`src/rtl/ultrasonic_echo_responder_pkg.sv`:
```
// Shared types, default timing constants and small arithmetic helpers
// for the ultrasonic echo responder (HC-SR04 style target emulator).
package ultrasonic_echo_responder_pkg;

  localparam int unsigned CLK_HZ               = 32'd100_000_000;
  localparam int unsigned MIN_TRIG_CYC_DEFAULT = 32'd1_000;      // 10 us
  localparam int unsigned BURST_CYC_DEFAULT    = 32'd20_000;     // 200 us
  localparam int unsigned MAX_ECHO_CYC_DEFAULT = 32'd3_800_000;  // 38 ms
  localparam int unsigned HOLDOFF_CYC_DEFAULT  = 32'd1_000_000;  // 10 ms

  typedef enum logic [2:0] {
    ST_IDLE    = 3'd0,
    ST_TRIG_HI = 3'd1,
    ST_BURST   = 3'd2,
    ST_ECHO    = 3'd3,
    ST_HOLDOFF = 3'd4
  } state_e;

  // Increment that sticks at all-ones instead of wrapping.
  function automatic logic [31:0] sat_inc(input logic [31:0] v);
    if (v == 32'hFFFF_FFFF) begin
      sat_inc = v;
    end else begin
      sat_inc = v + 32'd1;
    end
  endfunction

  // True when a counter that started at 0 on state entry has covered
  // 'lim' cycles including the current one; evaluated in 33 bits so the
  // +1 can never wrap.
  function automatic logic count_reached(input logic [31:0] cnt,
                                         input logic [31:0] lim);
    count_reached = (({1'b0, cnt} + 33'd1) >= {1'b0, lim});
  endfunction

  // Commanded echo width: zero becomes one cycle, large values clip.
  function automatic logic [31:0] clamp_len(input logic [31:0] req,
                                            input logic [31:0] max_len);
    if (req == 32'd0) begin
      clamp_len = 32'd1;
    end else if (req > max_len) begin
      clamp_len = max_len;
    end else begin
      clamp_len = req;
    end
  endfunction

endpackage

```
`src/rtl/ultrasonic_echo_responder_sync_2ff.sv`:
```
// Two-flop synchronizer for a single asynchronous level; reused for the
// trigger here and for an initiator's echo input elsewhere.
module sync_2ff (
  input  logic clk,
  input  logic rst_n,
  input  logic d,
  output logic q
);

  logic meta_q;
  logic sync_q;

  // Shift the asynchronous level through two flops to settle metastability.
  always_ff @(posedge clk or negedge rst_n) begin
    if (!rst_n) begin
      meta_q <= 1'b0;
      sync_q <= 1'b0;
    end else begin
      meta_q <= d;
      sync_q <= meta_q;
    end
  end

  assign q = sync_q;

endmodule

```
`src/rtl/ultrasonic_echo_responder.sv`:
```
// Ultrasonic echo responder: qualifies a trigger pulse, waits out the
// emulated transducer burst, drives an echo pulse of the commanded width,
// then enforces a dead time before the next ranging request.
module ultrasonic_echo_responder
  import ultrasonic_echo_responder_pkg::*;
#(
  parameter int unsigned MIN_TRIG_CYC = MIN_TRIG_CYC_DEFAULT,
  parameter int unsigned BURST_CYC    = BURST_CYC_DEFAULT,
  parameter int unsigned MAX_ECHO_CYC = MAX_ECHO_CYC_DEFAULT,
  parameter int unsigned HOLDOFF_CYC  = HOLDOFF_CYC_DEFAULT
) (
  input  logic        clk,
  input  logic        rst_n,
  input  logic        trigger,
  input  logic [31:0] echo_len,
  output logic        echo,
  output logic        busy,
  output logic        short_trig,
  output logic        echo_done
);

  logic        trig_s;
  logic        trig_rise_s;

  state_e      state_q, state_d;
  logic [31:0] cnt_q, cnt_d;
  logic [31:0] len_q, len_d;
  logic        trig_prev_q, trig_prev_d;
  logic        armed_q, armed_d;
  logic [1:0]  flush_q, flush_d;
  logic        echo_q, echo_d;
  logic        busy_q, busy_d;
  logic        short_q, short_d;
  logic        done_q, done_d;

  sync_2ff u_trig_sync (
    .clk   (clk),
    .rst_n (rst_n),
    .d     (trigger),
    .q     (trig_s)
  );

  // Next-state logic: edge qualification, phase counting and output decode.
  always_comb begin
    // The synchronizer output is only meaningful two edges after reset;
    // flush_q counts those edges so a trigger held across reset is never
    // mistaken for a fresh low-to-high transition.
    if (flush_q == 2'd2) begin
      flush_d = flush_q;
    end else begin
      flush_d = flush_q + 2'd1;
    end
    armed_d     = armed_q | ((flush_q == 2'd2) & ~trig_s);
    trig_prev_d = trig_s;
    trig_rise_s = trig_s & ~trig_prev_q & armed_q;

    state_d = state_q;
    cnt_d   = sat_inc(cnt_q);
    len_d   = len_q;
    echo_d  = 1'b0;
    short_d = 1'b0;
    done_d  = 1'b0;

    case (state_q)
      ST_IDLE: begin
        cnt_d = 32'd0;
        if (trig_rise_s) begin
          state_d = ST_TRIG_HI;
        end else begin
          state_d = ST_IDLE;
        end
      end
      ST_TRIG_HI: begin
        // cnt_q excludes the rising-edge cycle seen in IDLE, hence the +1
        // inside count_reached.
        if (trig_s) begin
          cnt_d = sat_inc(cnt_q);
        end else if (count_reached(cnt_q, MIN_TRIG_CYC)) begin
          cnt_d   = 32'd0;
          state_d = ST_BURST;
          len_d   = clamp_len(echo_len, MAX_ECHO_CYC);
        end else begin
          cnt_d   = 32'd0;
          state_d = ST_IDLE;
          short_d = 1'b1;
        end
      end
      ST_BURST: begin
        if (count_reached(cnt_q, BURST_CYC)) begin
          cnt_d   = 32'd0;
          state_d = ST_ECHO;
          echo_d  = 1'b1;
        end else begin
          echo_d  = 1'b0;
        end
      end
      ST_ECHO: begin
        if (count_reached(cnt_q, len_q)) begin
          cnt_d   = 32'd0;
          state_d = ST_HOLDOFF;
          done_d  = 1'b1;
        end else begin
          echo_d  = 1'b1;
        end
      end
      ST_HOLDOFF: begin
        if (count_reached(cnt_q, HOLDOFF_CYC)) begin
          cnt_d   = 32'd0;
          state_d = ST_IDLE;
        end else begin
          state_d = ST_HOLDOFF;
        end
      end
      default: begin
        cnt_d   = 32'd0;
        state_d = ST_IDLE;
      end
    endcase

    busy_d = (state_d != ST_IDLE);
  end

  // State, counters and registered outputs; reset clears everything at once.
  always_ff @(posedge clk or negedge rst_n) begin
    if (!rst_n) begin
      state_q     <= ST_IDLE;
      cnt_q       <= 32'd0;
      len_q       <= 32'd0;
      trig_prev_q <= 1'b0;
      armed_q     <= 1'b0;
      flush_q     <= 2'd0;
      echo_q      <= 1'b0;
      busy_q      <= 1'b0;
      short_q     <= 1'b0;
      done_q      <= 1'b0;
    end else begin
      state_q     <= state_d;
      cnt_q       <= cnt_d;
      len_q       <= len_d;
      trig_prev_q <= trig_prev_d;
      armed_q     <= armed_d;
      flush_q     <= flush_d;
      echo_q      <= echo_d;
      busy_q      <= busy_d;
      short_q     <= short_d;
      done_q      <= done_d;
    end
  end

  assign echo       = echo_q;
  assign busy       = busy_q;
  assign short_trig = short_q;
  assign echo_done  = done_q;

endmodule

```
`config.mk`:
```
export PLATFORM = ihp-sg13g2
export DESIGN_NAME = ultrasonic_echo_responder
export DESIGN_NICKNAME = d
export VERILOG_FILES = /design/src/rtl/ultrasonic_echo_responder_pkg.sv /design/src/rtl/ultrasonic_echo_responder_sync_2ff.sv /design/src/rtl/ultrasonic_echo_responder.sv
export SDC_FILE = /design/constraint.sdc
export NUM_CORES = 1
export LEC_CHECK = 0
export BUFFER_PORTS_ARGS = -buffer_cell sg13g2_buf_4
export CORE_MARGIN = 20
export CORE_UTILIZATION = 40
export DETAILED_ROUTE_END_ITERATION = 10
export PLACE_DENSITY_LB_ADDON = 0.3
export SYNTH_ARGS = -nofsm -noshare
export SYNTH_HDL_FRONTEND = slang
export SYNTH_SLANG_ARGS = --single-unit
```
`constraint.sdc`:
```
create_clock -name clk -period 3.9 [get_ports clk]
set_input_delay 0.975 -clock clk [delete_from_list [all_inputs] [get_ports clk]]
set_output_delay 0.975 -clock clk [all_outputs]
set_load 0.005 [all_outputs]
```
==> results by group, run 1 <==
Run status
  • Status: complete, but fails checks
  • Failing checks: max-fanout violations

Setup path
  • Reg2reg end: cnt_q[7]$_DFF_PN0_
  • Top cell by count, worst path: buf_1
  • Max incr delay on CP: 0.42 ns
  • CP Capture Type: flop
  • R2r setup slk: 1.04 ns
  • Kind of critical path: flop to flop
  • Worst r2r path cells: 11
  • Bufs and invs on worst path: 3
  • Crit-path cells: buf_1 > and4_1 > nand4_1 > nor4_2 > nand4_1 > nor2_2 > nand3_1 > or2_1 > buf_1 > buf_1 > a22oi_1
  • CP top delay family: simple AND/OR/NAND/NOR gates
  • Worst-path maximum fanout: 8
  • Worst path arrival time: 3.01 ns
  • Worst Path Required: 4.06 ns
  • CP max-delay cell: nand4_1
  • CP Launch Type: flop
  • Worst r2r src: cnt_q[2]$_DFF_PN0_

Drt
  • Number of DRC markers in iteration 0: 170
  • Antenna Nets Post-Route: 0
  • Vias per Instance: 6.560
  • DR DRC count: 0
  • Routed length per instance: 25.39 um
  • Routed wire length: 16,450 um
  • Drt pass-1 iters: 4
  • Via count: 4,251

Yosys
  • Yosys cell types: 35
  • Syn avg cell area: 14.74 um^2
  • Syn_nets: 616
  • Register bit count reported by yosys: 67
  • Synth Cell Area: 8564 um^2
  • Gate Count Post-Synth: 581
  • Synth warnings: 1
  • Register area share after synthesis: 38.33%

Global route
  • Vias in the first global route: 4,352
  • Grt total ovfl: 0
  • Largest net degree at the start of global routing: 17
  • Global-route wire length before repair: 26,570 um
  • Initial antenna violation count: 0
  • Gr usage total: 6.671%

STA
  • Final hold slack: 0.2040 ns
  • Max-fanout violation count: 1
  • Clock skew: 0.006730 ns
  • Post-route setup slack: 1.041 ns
  • Count of final setup violators: 0
  • Slew Viols, Final: 0
  • Final period demand of the worst path: 2.859 ns
  • Worst rel slew slack: 81.05%
  • Tcrit/Tclk final: 73.30%
  • Measured slew at the worst slew-check pin: 0.4753 ns
  • Unrepaired setup endpoints after global routing: no
  • Final hold violations: 0
  • Fin Setup TNS: 0 ns
  • F_max: 349.8 MHz

Power
  • Switching power: 513.9 uW
  • Worst vdd ir: 5.033 mV
  • Leak: 759.2 nW
  • Total power: 2.333 mW
  • Power share of the clock group: 37.5%
  • Seq pwr share: 46.6%
  • Pint: 1.818 mW
  • Total power per unit cell area: 242.6 nW/um^2
  • Sw Ratio: 22.03%
  • Comb pwr share: 15.9%

Finish
  • Layout net count: 672
  • Sequential Area: 3282 um^2
  • Finished Layout Cells: 648
  • Ant. Diodes: 0
  • Area taken by multi-input logic gates: 4460 um^2
  • Most common cell after layout, fill and taps aside: dfrbpq_1
  • Layout Utilization: 45.88%
  • Filler Cell Count: 1,283
  • Most frequent cells in the layout: 67 x dfrbpq_1, 57 x nor2_1, 49 x buf_1
  • Final Cell Area: 9616 um^2
  • Synth-to-layout area growth: 12.29%
  • Share of layout cells above drive strength 1: 11.57%

Clocking
  • CTS tree: done
  • Root Buffer: buf_8
  • Clock sinks: 67
  • Post-CTS Setup Bufs: 0
  • Number of buffers created by CTS: 17
  • Hold-fix buffers at CTS: 0
  • Post-CTS sizing: 0
  • Worst-Skew Late Latency: 0.29 ns
  • Longest Clk Path Bufs: 2
  • H-tree depth: 4
  • Reg clk slew, reported paths: 0.03 ns

Placement
  • DP Area: 8796 um^2
  • Dpl hpwl: 12,990 um
  • Place WS: 1.122 ns
  • Post-Place Cells: 618
  • Routability cong.: 0.5631
  • Port Buffer Count: 38

Floorplan
  • Die Height: 186.3 um
  • Die ar.: 34,720 um^2
  • Die Width: 186.3 um
  • Row cnt: 38
  • Core region area: 20,960 um^2
  • IO Count: 39
  • Tap cells: 0
  • Starting density of the core: 40.86%

Min path
  • Hold Path Class: flop to flop
  • Hold endpoint: u_trig_sync.q$_DFF_PN0_
  • Hold_sp: u_trig_sync.meta_q$_DFF_PN0_
  • Hold Path Stages: 0

Job
  • Max-cap viol count: 0
worst max-delay path by stage:
stage	endpoint	from	cells after the start	slack [ns]
finish	cnt_q[7]$_DFF_PN0_	cnt_q[2]$_DFF_PN0_	11	1.04
global route	len_q[1]$_DFFE_PN0P_	cnt_q[2]$_DFF_PN0_	13	0.83
CTS	cnt_q[7]$_DFF_PN0_	cnt_q[2]$_DFF_PN0_	11	1.10
detailed placement	cnt_q[2]$_DFF_PN0_	cnt_q[2]$_DFF_PN0_	11	1.12
global placement	cnt_q[7]$_DFF_PN0_	cnt_q[2]$_DFF_PN0_	11	1.19
floorplan	len_q[0]$_DFFE_PN0P_	echo_len[3]	9	1.94
state kept, by name, summed over array words and instances (netlist names), 2 cells and up:
name,flops
cnt_q,32
len_q,22
state_q,3
flush_q,2
power by group through the flow:
stage,clock [mW],combinational (mW),sequential [mW]
2_1_floorplan,0,0.318,1.06
3_3_place_gp,0,0.356,1.09
3_5_place_dp,0,0.369,1.09
4_1_cts,0.888,0.369,1.09
5_1_grt,0.917,0.416,1.10
6_report,0.874,0.372,1.09
layer usage:
metal	wire length [um]	share of wire, %	global-route usage [%]	vias to the layer above
Metal4	411	2.5	0.06557	2
Metal5	1	0.0061	0	-
Metal2	8230	50	15.81	1943
Metal1	-	-	-	2225
Metal3	7807	47	11.29	81
cell type report:
cell class / count / area share, %
Clock buffer: 17 / 7.792
Clock inverter: 13 / 0.7358
Sequential cell: 67 / 34.13
Inverter: 27 / 1.528
Timing Repair Buffer: 87 / 9.434
Multi-Input combinational cell: 437 / 46.38
kinds of logic (layout without fill, tap and decap cells):
group	count (synthesis)	after routing	share of synthesized area, %
flops	67	67	38.33
simple gates	279	279	30.53
xor+xnor	28	28	4.746
buf+inv	77	144	9.598
mux	7	7	1.483
compound gates	123	123	15.31
synth_stat cells (all sizes together):
| library cell | n | area, um^2 |
|---|---|---|
| a21o | 9 | 114.3 |
| a21oi | 43 | 466.3 |
| a221oi | 8 | 116.1 |
| a22oi | 24 | 260.4 |
| and2 | 14 | 127.0 |
| and3 | 6 | 76.20 |
| and4 | 9 | 130.6 |
| buf | 50 | 675.0 |
| dfrbpq | 67 | 3282 |
| inv | 27 | 147.0 |
| mux2 | 7 | 127.0 |
| nand2 | 31 | 228.6 |
| nand2b | 20 | 181.4 |
| nand3 | 33 | 299.4 |
| nand3b | 7 | 88.91 |
| nand4 | 20 | 217.7 |
| nor2 | 58 | 424.6 |
| nor2b | 15 | 136.1 |
| nor3 | 35 | 332.0 |
| nor4 | 19 | 228.6 |
| o21ai | 39 | 353.8 |
| or2 | 5 | 45.36 |
| or3 | 2 | 25.40 |
| or4 | 5 | 72.58 |
| xnor2 | 19 | 275.8 |
| xor2 | 9 | 130.6 |
Power figures use the tool's default switching activity.
==> run 2, diff against run 1 <==
clock period = 2.79 ns   (was 3.9 ns; I/O delays follow)
==> run 2 against run 1 <==
The flow still finishes with violations (max-fanout violations). Non-clock buffer count rose by 5. First-iteration DRC count rose by 24%. Final area rose by 0.74%. Final cell count rose by 0.77%. Flip-flop and latch count did not move. Sequential share of layout area fell by 0.25 points. Combinational power rose by 36%. Hold slack got worse by 0.0070 ns. Sequential power rose by 40%. Die area did not move. Register-to-register slack got worse by 0.66 ns. Critical path depth did not move.
==> results by group, run 2 (same netlist as run 1, synthesis figures left out) <==
STA
  • Worst rel slew slack: 85.65% (+4.6 points)
  • Fin Setup TNS: 0 ns (unchanged)
  • Slew Viols, Final: 0 (unchanged)
  • Final hold slack: 0.1970 ns (-0.007015 ns)
  • Count of final setup violators: 0 (unchanged)
  • Clock skew: 0.006069 ns (-0.0006608 ns)
  • Final period demand of the worst path: 2.406 ns (-0.4523 ns)
  • Tcrit/Tclk final: 86.25% (+13 points)
  • Unrepaired setup endpoints after global routing: no
  • F_max: 415.5 MHz (+19%)
  • Measured slew at the worst slew-check pin: 0.3598 ns (-0.1155 ns)
  • Final hold violations: 0 (unchanged)
  • Max-fanout violation count: 1 (unchanged)

Global route
  • Largest net degree at the start of global routing: 17 (unchanged)
  • Vias in the first global route: 4,357 (+0.11%)
  • Gr usage total: 6.712% (+0.040 points)
  • Grt total ovfl: 0 (unchanged)
  • Global-route wire length before repair: 26,900 um (+1.2%)
  • Initial antenna violation count: 0 (unchanged)

Clocking
  • Reg clk slew, reported paths: 0.03 ns (about the same)
  • Post-CTS Setup Bufs: 0 (unchanged)
  • Clock sinks: 67 (unchanged)
  • Hold-fix buffers at CTS: 0 (unchanged)
  • H-tree depth: 4 (unchanged)
  • Number of buffers created by CTS: 17 (unchanged)
  • Longest Clk Path Bufs: 2 (unchanged)
  • Root Buffer: buf_8
  • Worst-Skew Late Latency: 0.29 ns (about the same)
  • CTS tree: done
  • Post-CTS sizing: 0 (unchanged)

Drt
  • Via count: 4,352 (+2.4%)
  • DR DRC count: 0 (unchanged)
  • Vias per Instance: 6.665 (+1.6%)
  • Routed length per instance: 25.42 um (+0.13%)
  • Number of DRC markers in iteration 0: 211 (+24%)
  • Routed wire length: 16,600 um (+0.91%)
  • Drt pass-1 iters: 4 (unchanged)
  • Antenna Nets Post-Route: 0 (unchanged)

Power
  • Worst vdd ir: 4.141 mV (-18%)
  • Pint: 2.541 mW (+40%)
  • Power share of the clock group: 37.6% (about the same)
  • Total power per unit cell area: 336.4 nW/um^2 (+39%)
  • Switching power: 716.3 uW (+39%)
  • Comb pwr share: 15.5% (-0.4 points)
  • Leak: 762.4 nW (+0.42%)
  • Seq pwr share: 46.9% (+0.3 points)
  • Sw Ratio: 21.98% (-0.047 points)

Floorplan
  • Die Height: 186.3 um (unchanged)
  • Die ar.: 34,720 um^2 (unchanged)
  • Row cnt: 38 (unchanged)
  • Core region area: 20,960 um^2 (unchanged)
  • IO Count: 39 (unchanged)
  • Starting density of the core: 40.86% (unchanged)
  • Die Width: 186.3 um (unchanged)
  • Tap cells: 0 (unchanged)

Setup path
  • Worst r2r src: cnt_q[11]$_DFF_PN0_
  • Worst path arrival time: 2.56 ns (-0.45 ns)
  • CP Launch Type: flop
  • Worst Path Required: 2.95 ns (-1.11 ns)
  • Kind of critical path: flop to flop
  • Critical Path Source: cnt_q[11]$_DFF_PN0_
  • Worst-path maximum fanout: 8 (unchanged)
  • CP Capture Type: flop

Finish
  • Most common cell after layout, fill and taps aside: dfrbpq_1
  • Ant. Diodes: 0 (unchanged)
  • Share of layout cells above drive strength 1: 11.94% (+0.37 points)
  • Synth-to-layout area growth: 13.11%
  • Most frequent cells in the layout: 67 x dfrbpq_1, 57 x nor2_1, 51 x buf_1
  • Biggest regs: cnt_q: 32 flops, len_q: 22 flops, state_q: 3 flops
  • Max reg flops: 32 (unchanged)
  • Layout Utilization: 46.22% (+0.34 points)
  • Layout net count: 677 (+0.74%)
  • Reg with most FFs: cnt_q

Run status
  • Failing checks: max-fanout violations
  • Status: complete, but fails checks

Placement
  • Routability cong.: 0.5700 (+1.2%)
  • Dpl hpwl: 13,160 um (+1.3%)
  • Port Buffer Count: 38 (unchanged)

Min path
  • Hold Path Class: flop to flop
  • Hold_sp: u_trig_sync.meta_q$_DFF_PN0_

Job
  • Max-cap viol count: 0 (unchanged)
## run 2: worst paths after layout
path,to,slack (ns),cells after the start
max in group asynchronous,cnt_q[15]$_DFF_PN0_,1.61,3
min reg2reg,u_trig_sync.q$_DFF_PN0_,0.20,0
max,cnt_q[8]$_DFF_PN0_,0.38,11
max reg2reg,cnt_q[8]$_DFF_PN0_,0.38,11
min,u_trig_sync.q$_DFF_PN0_,0.20,0
min in group asynchronous,cnt_q[29]$_DFF_PN0_,0.62,1
## run 2: metrics by stage
| step | area (um^2) | std cells | setup slack, ns | power (mW) |
|---|---|---|---|---|
| final | 9687 | 653 | 0.3835 | 3.258 |
| after global placement | 8867 | 623 | 0.4524 | 2.027 |
| after floorplan | 8564 | 581 | 0.8705 | 1.920 |
| after global routing | 9687 | 653 | 0.1762 | 3.401 |
| after CTS | 9687 | 653 | 0.4185 | 3.275 |
| after detailed placement | 8867 | 623 | 0.4316 | 2.037 |
## run 2: routing by layer
metal	vias to the layer above	track usage, %	wire [um]
Metal1	2242	-	-
Metal2	1990	15.83	7981
Metal3	120	11.40	8036
Metal4	0	0.09179	582
Metal5	-	0	0
## run 2: cell type report
cell class                      instances  area (um^2)
Inverter                               27        147.0
Clock buffer                           17        749.3
Timing Repair Buffer                   92        978.0
Multi-Input combinational cell        437         4460
Clock inverter                         13        70.76
Fill cell                            1257        11270
Sequential cell                        67         3282
## run 2: power groups by stage
stage	Sequential [mW]	Combinational (mW)	Clock [mW]
after floorplan	1.48	0.444	0
after global placement	1.53	0.495	0
after detailed placement	1.54	0.501	0
after CTS	1.53	0.503	1.25
after global routing	1.55	0.566	1.29
final	1.53	0.505	1.23
## run 2: critical path, cell delays in order (launching register included)
cell and delay [ns]:
dfrbpq_1 0.27, and4_1 0.28, nand4_1 0.29, buf_1 0.20
o21ai_1 0.13, nand4_1 0.12, or4_1 0.22, nand4_1 0.07
nand2_1 0.13, nor3_2 0.28, buf_2 0.20, a22oi_1 0.09
==> run 3, diff against run 2 <==
CTS_BUF_LIST = sg13g2_buf_8   (was unset)
clock period = 2.7 ns   (was 2.79 ns; I/O delays follow)
==> run 3 against run 2 <==
The run still ends with max-fanout violations unresolved. Core utilization decreased by 1.5 points. First-iteration DRC count increased by 19%. Clock skew increased by 0.0013 ns. Final area decreased by 3.2%. Clock power decreased by 39%. Power decreased by 12%. Combinational power increased by 6.7%. Fmax decreased by 1.7%. Setup slack got worse by 0.13 ns. Critical path type unchanged. Critical endpoint is now cnt_q[5]$_DFF_PN0_.
==> results by group, run 3 (same netlist as run 1, synthesis figures left out) <==
Setup path
  • CP Launch Type: flop
  • Worst path arrival time: 2.54 ns (-0.02 ns)
  • Kind of critical path: flop to flop
  • Worst-path maximum fanout: 8 (unchanged)
  • Critical Path Source: cnt_q[0]$_DFF_PN0_
  • Worst r2r src: cnt_q[0]$_DFF_PN0_
  • Worst Path Required: 2.79 ns (-0.16 ns)
  • CP Capture Type: flop

Power
  • Worst vdd ir: 5.723 mV (+38%)
  • Leak: 763.2 nW (+0.11%)
  • Total power per unit cell area: 306.0 nW/um^2 (-9.0%)
  • Total power: 2.868 mW (-12%)

STA
  • Count of final setup violators: 0 (unchanged)
  • Worst rel slew slack: 83.30% (-2.3 points)
  • Max-fanout violation count: 1 (unchanged)
  • Clock skew: 0.007403 ns (+0.001333 ns)
  • Slew Viols, Final: 0 (unchanged)
  • Final hold slack: 0.1970 ns (+0.00001900 ns)
  • Tcrit/Tclk final: 90.66% (+4.4 points)
  • Unrepaired setup endpoints after global routing: no
  • Fin Setup TNS: 0 ns (unchanged)
  • Final period demand of the worst path: 2.448 ns (+0.04132 ns)
  • Measured slew at the worst slew-check pin: 0.4186 ns (+0.05879 ns)
  • F_max: 408.5 MHz (-1.7%)
  • Final hold violations: 0 (unchanged)

Run status
  • Failing checks: max-fanout violations
  • Status: complete, but fails checks

Clocking
  • Longest Clk Path Bufs: 2 (unchanged)
  • H-tree depth: 4 (unchanged)
  • Post-CTS Setup Bufs: 0 (unchanged)
  • Reg clk slew, reported paths: 0.03 ns (about the same)
  • Worst-Skew Late Latency: 0.23 ns (-0.06 ns)
  • CTS tree: done
  • Clock sinks: 67 (unchanged)
  • Root Buffer: buf_8
  • Number of buffers created by CTS: 17 (unchanged)
  • Hold-fix buffers at CTS: 0 (unchanged)
  • Post-CTS sizing: 0 (unchanged)

Floorplan
  • Tap cells: 0 (unchanged)
  • Starting density of the core: 40.86% (unchanged)
  • Die Width: 186.3 um (unchanged)
  • IO Count: 39 (unchanged)
  • Die ar.: 34,720 um^2 (unchanged)
  • Row cnt: 38 (unchanged)
  • Core region area: 20,960 um^2 (unchanged)
  • Die Height: 186.3 um (unchanged)

Finish
  • Max reg flops: 32 (unchanged)
  • Final Cell Area: 9373 um^2 (-3.2%)
  • Synth-to-layout area growth: 9.449%
  • Reg with most FFs: cnt_q
  • Layout net count: 682 (+0.74%)
  • Biggest regs: cnt_q: 32 flops, len_q: 22 flops, state_q: 3 flops
  • Ant. Diodes: 0 (unchanged)
  • Most frequent cells in the layout: 67 x dfrbpq_1, 57 x nor2_1, 52 x buf_1
  • Most common cell after layout, fill and taps aside: dfrbpq_1
  • Share of layout cells above drive strength 1: 12.46% (+0.52 points)

Drt
  • DR DRC count: 0 (unchanged)
  • Vias per Instance: 6.494 (-2.6%)
  • Via count: 4,273 (-1.8%)
  • Drt pass-1 iters: 4 (unchanged)
  • Number of DRC markers in iteration 0: 252 (+19%)
  • Antenna Nets Post-Route: 0 (unchanged)
  • Routed wire length: 16,010 um (-3.5%)
  • Routed length per instance: 24.34 um (-4.3%)

Job
  • Max-cap viol count: 0 (unchanged)

Global route
  • Vias in the first global route: 4,319 (-0.87%)
  • Initial antenna violation count: 0 (unchanged)
  • Global-route wire length before repair: 26,400 um (-1.8%)
  • Largest net degree at the start of global routing: 17 (unchanged)
  • Gr usage total: 6.594% (-0.12 points)
  • Grt total ovfl: 0 (unchanged)

Placement
  • DP Area: 8901 um^2 (+0.39%)
  • Dpl hpwl: 12,950 um (-1.6%)
  • Port Buffer Count: 38 (unchanged)
  • Routability cong.: 0.5656 (-0.77%)

Min path
  • Hold_sp: u_trig_sync.meta_q$_DFF_PN0_
  • Hold Path Class: flop to flop
-- run 3: cell types whose count changed in the layout (fill, tap and decap cells not counted) --
| cell | previous run | this run |
|---|---|---|
| buf_1 | 51 | 52 |
| buf_16 | 16 | 0 |
| buf_2 | 1 | 5 |
| buf_4 | 38 | 39 |
| buf_8 | 3 | 18 |
-- run 3: cell type report --
| type | instances | area [um^2] |
|---|---|---|
| clock buffer | 17 | 401.0 |
| clock inverter | 13 | 70.76 |
| fill | 1325 | 11590 |
| inverter | 27 | 147.0 |
| multi-input combinational | 437 | 4460 |
| sequential | 67 | 3282 |
| timing repair buffer | 97 | 1012 |
-- run 3: per-layer routing --
metal,GRT usage [%],wire (um)
Metal4,0,407
Metal5,0,0
Metal3,11.79,7987
Metal2,14.88,7619
-- run 3: power breakdown --
group          internal, mW  switching, mW  total [mW]
clock                 0.471          0.281       0.753
sequential             1.48         0.0975        1.58
combinational         0.250          0.288       0.539
-- run 3: worst paths after layout --
kind | to | slack (ns) | cells past startpoint
max | cnt_q[5]$_DFF_PN0_ | 0.25 | 12
min | u_trig_sync.q$_DFF_PN0_ | 0.20 | 0
max reg2reg | cnt_q[5]$_DFF_PN0_ | 0.25 | 12
min reg2reg | u_trig_sync.q$_DFF_PN0_ | 0.20 | 0
max in group asynchronous | len_q[0]$_DFFE_PN0P_ | 1.50 | 3
min in group asynchronous | armed_q$_DFF_PN0_ | 0.65 | 1
-- run 3: through the flow --
| step | setup slack [ns] | utilization [%] | std cells |
|---|---|---|---|
| global route | 0.02750 | 44.72 | 658 |
| detailed placement | 0.3055 | 42.47 | 628 |
| finish | 0.2522 | 44.72 | 658 |
| floorplan | 0.7805 | - | 581 |
| global placement | 0.3627 | 42.47 | 628 |
| CTS | 0.2769 | 44.72 | 658 |
-- run 3: worst max-delay path: stages (launching register included) --
cell,delay [ns]
dfrbpq_1,0.22
buf_1,0.15
and4_1,0.27
buf_1,0.16
nand2_1,0.16
mux2_1,0.17
or4_1,0.21
a221oi_1,0.12
o21ai_1,0.16
and4_1,0.16
nor3_2,0.25
buf_2,0.19
a22oi_1,0.09
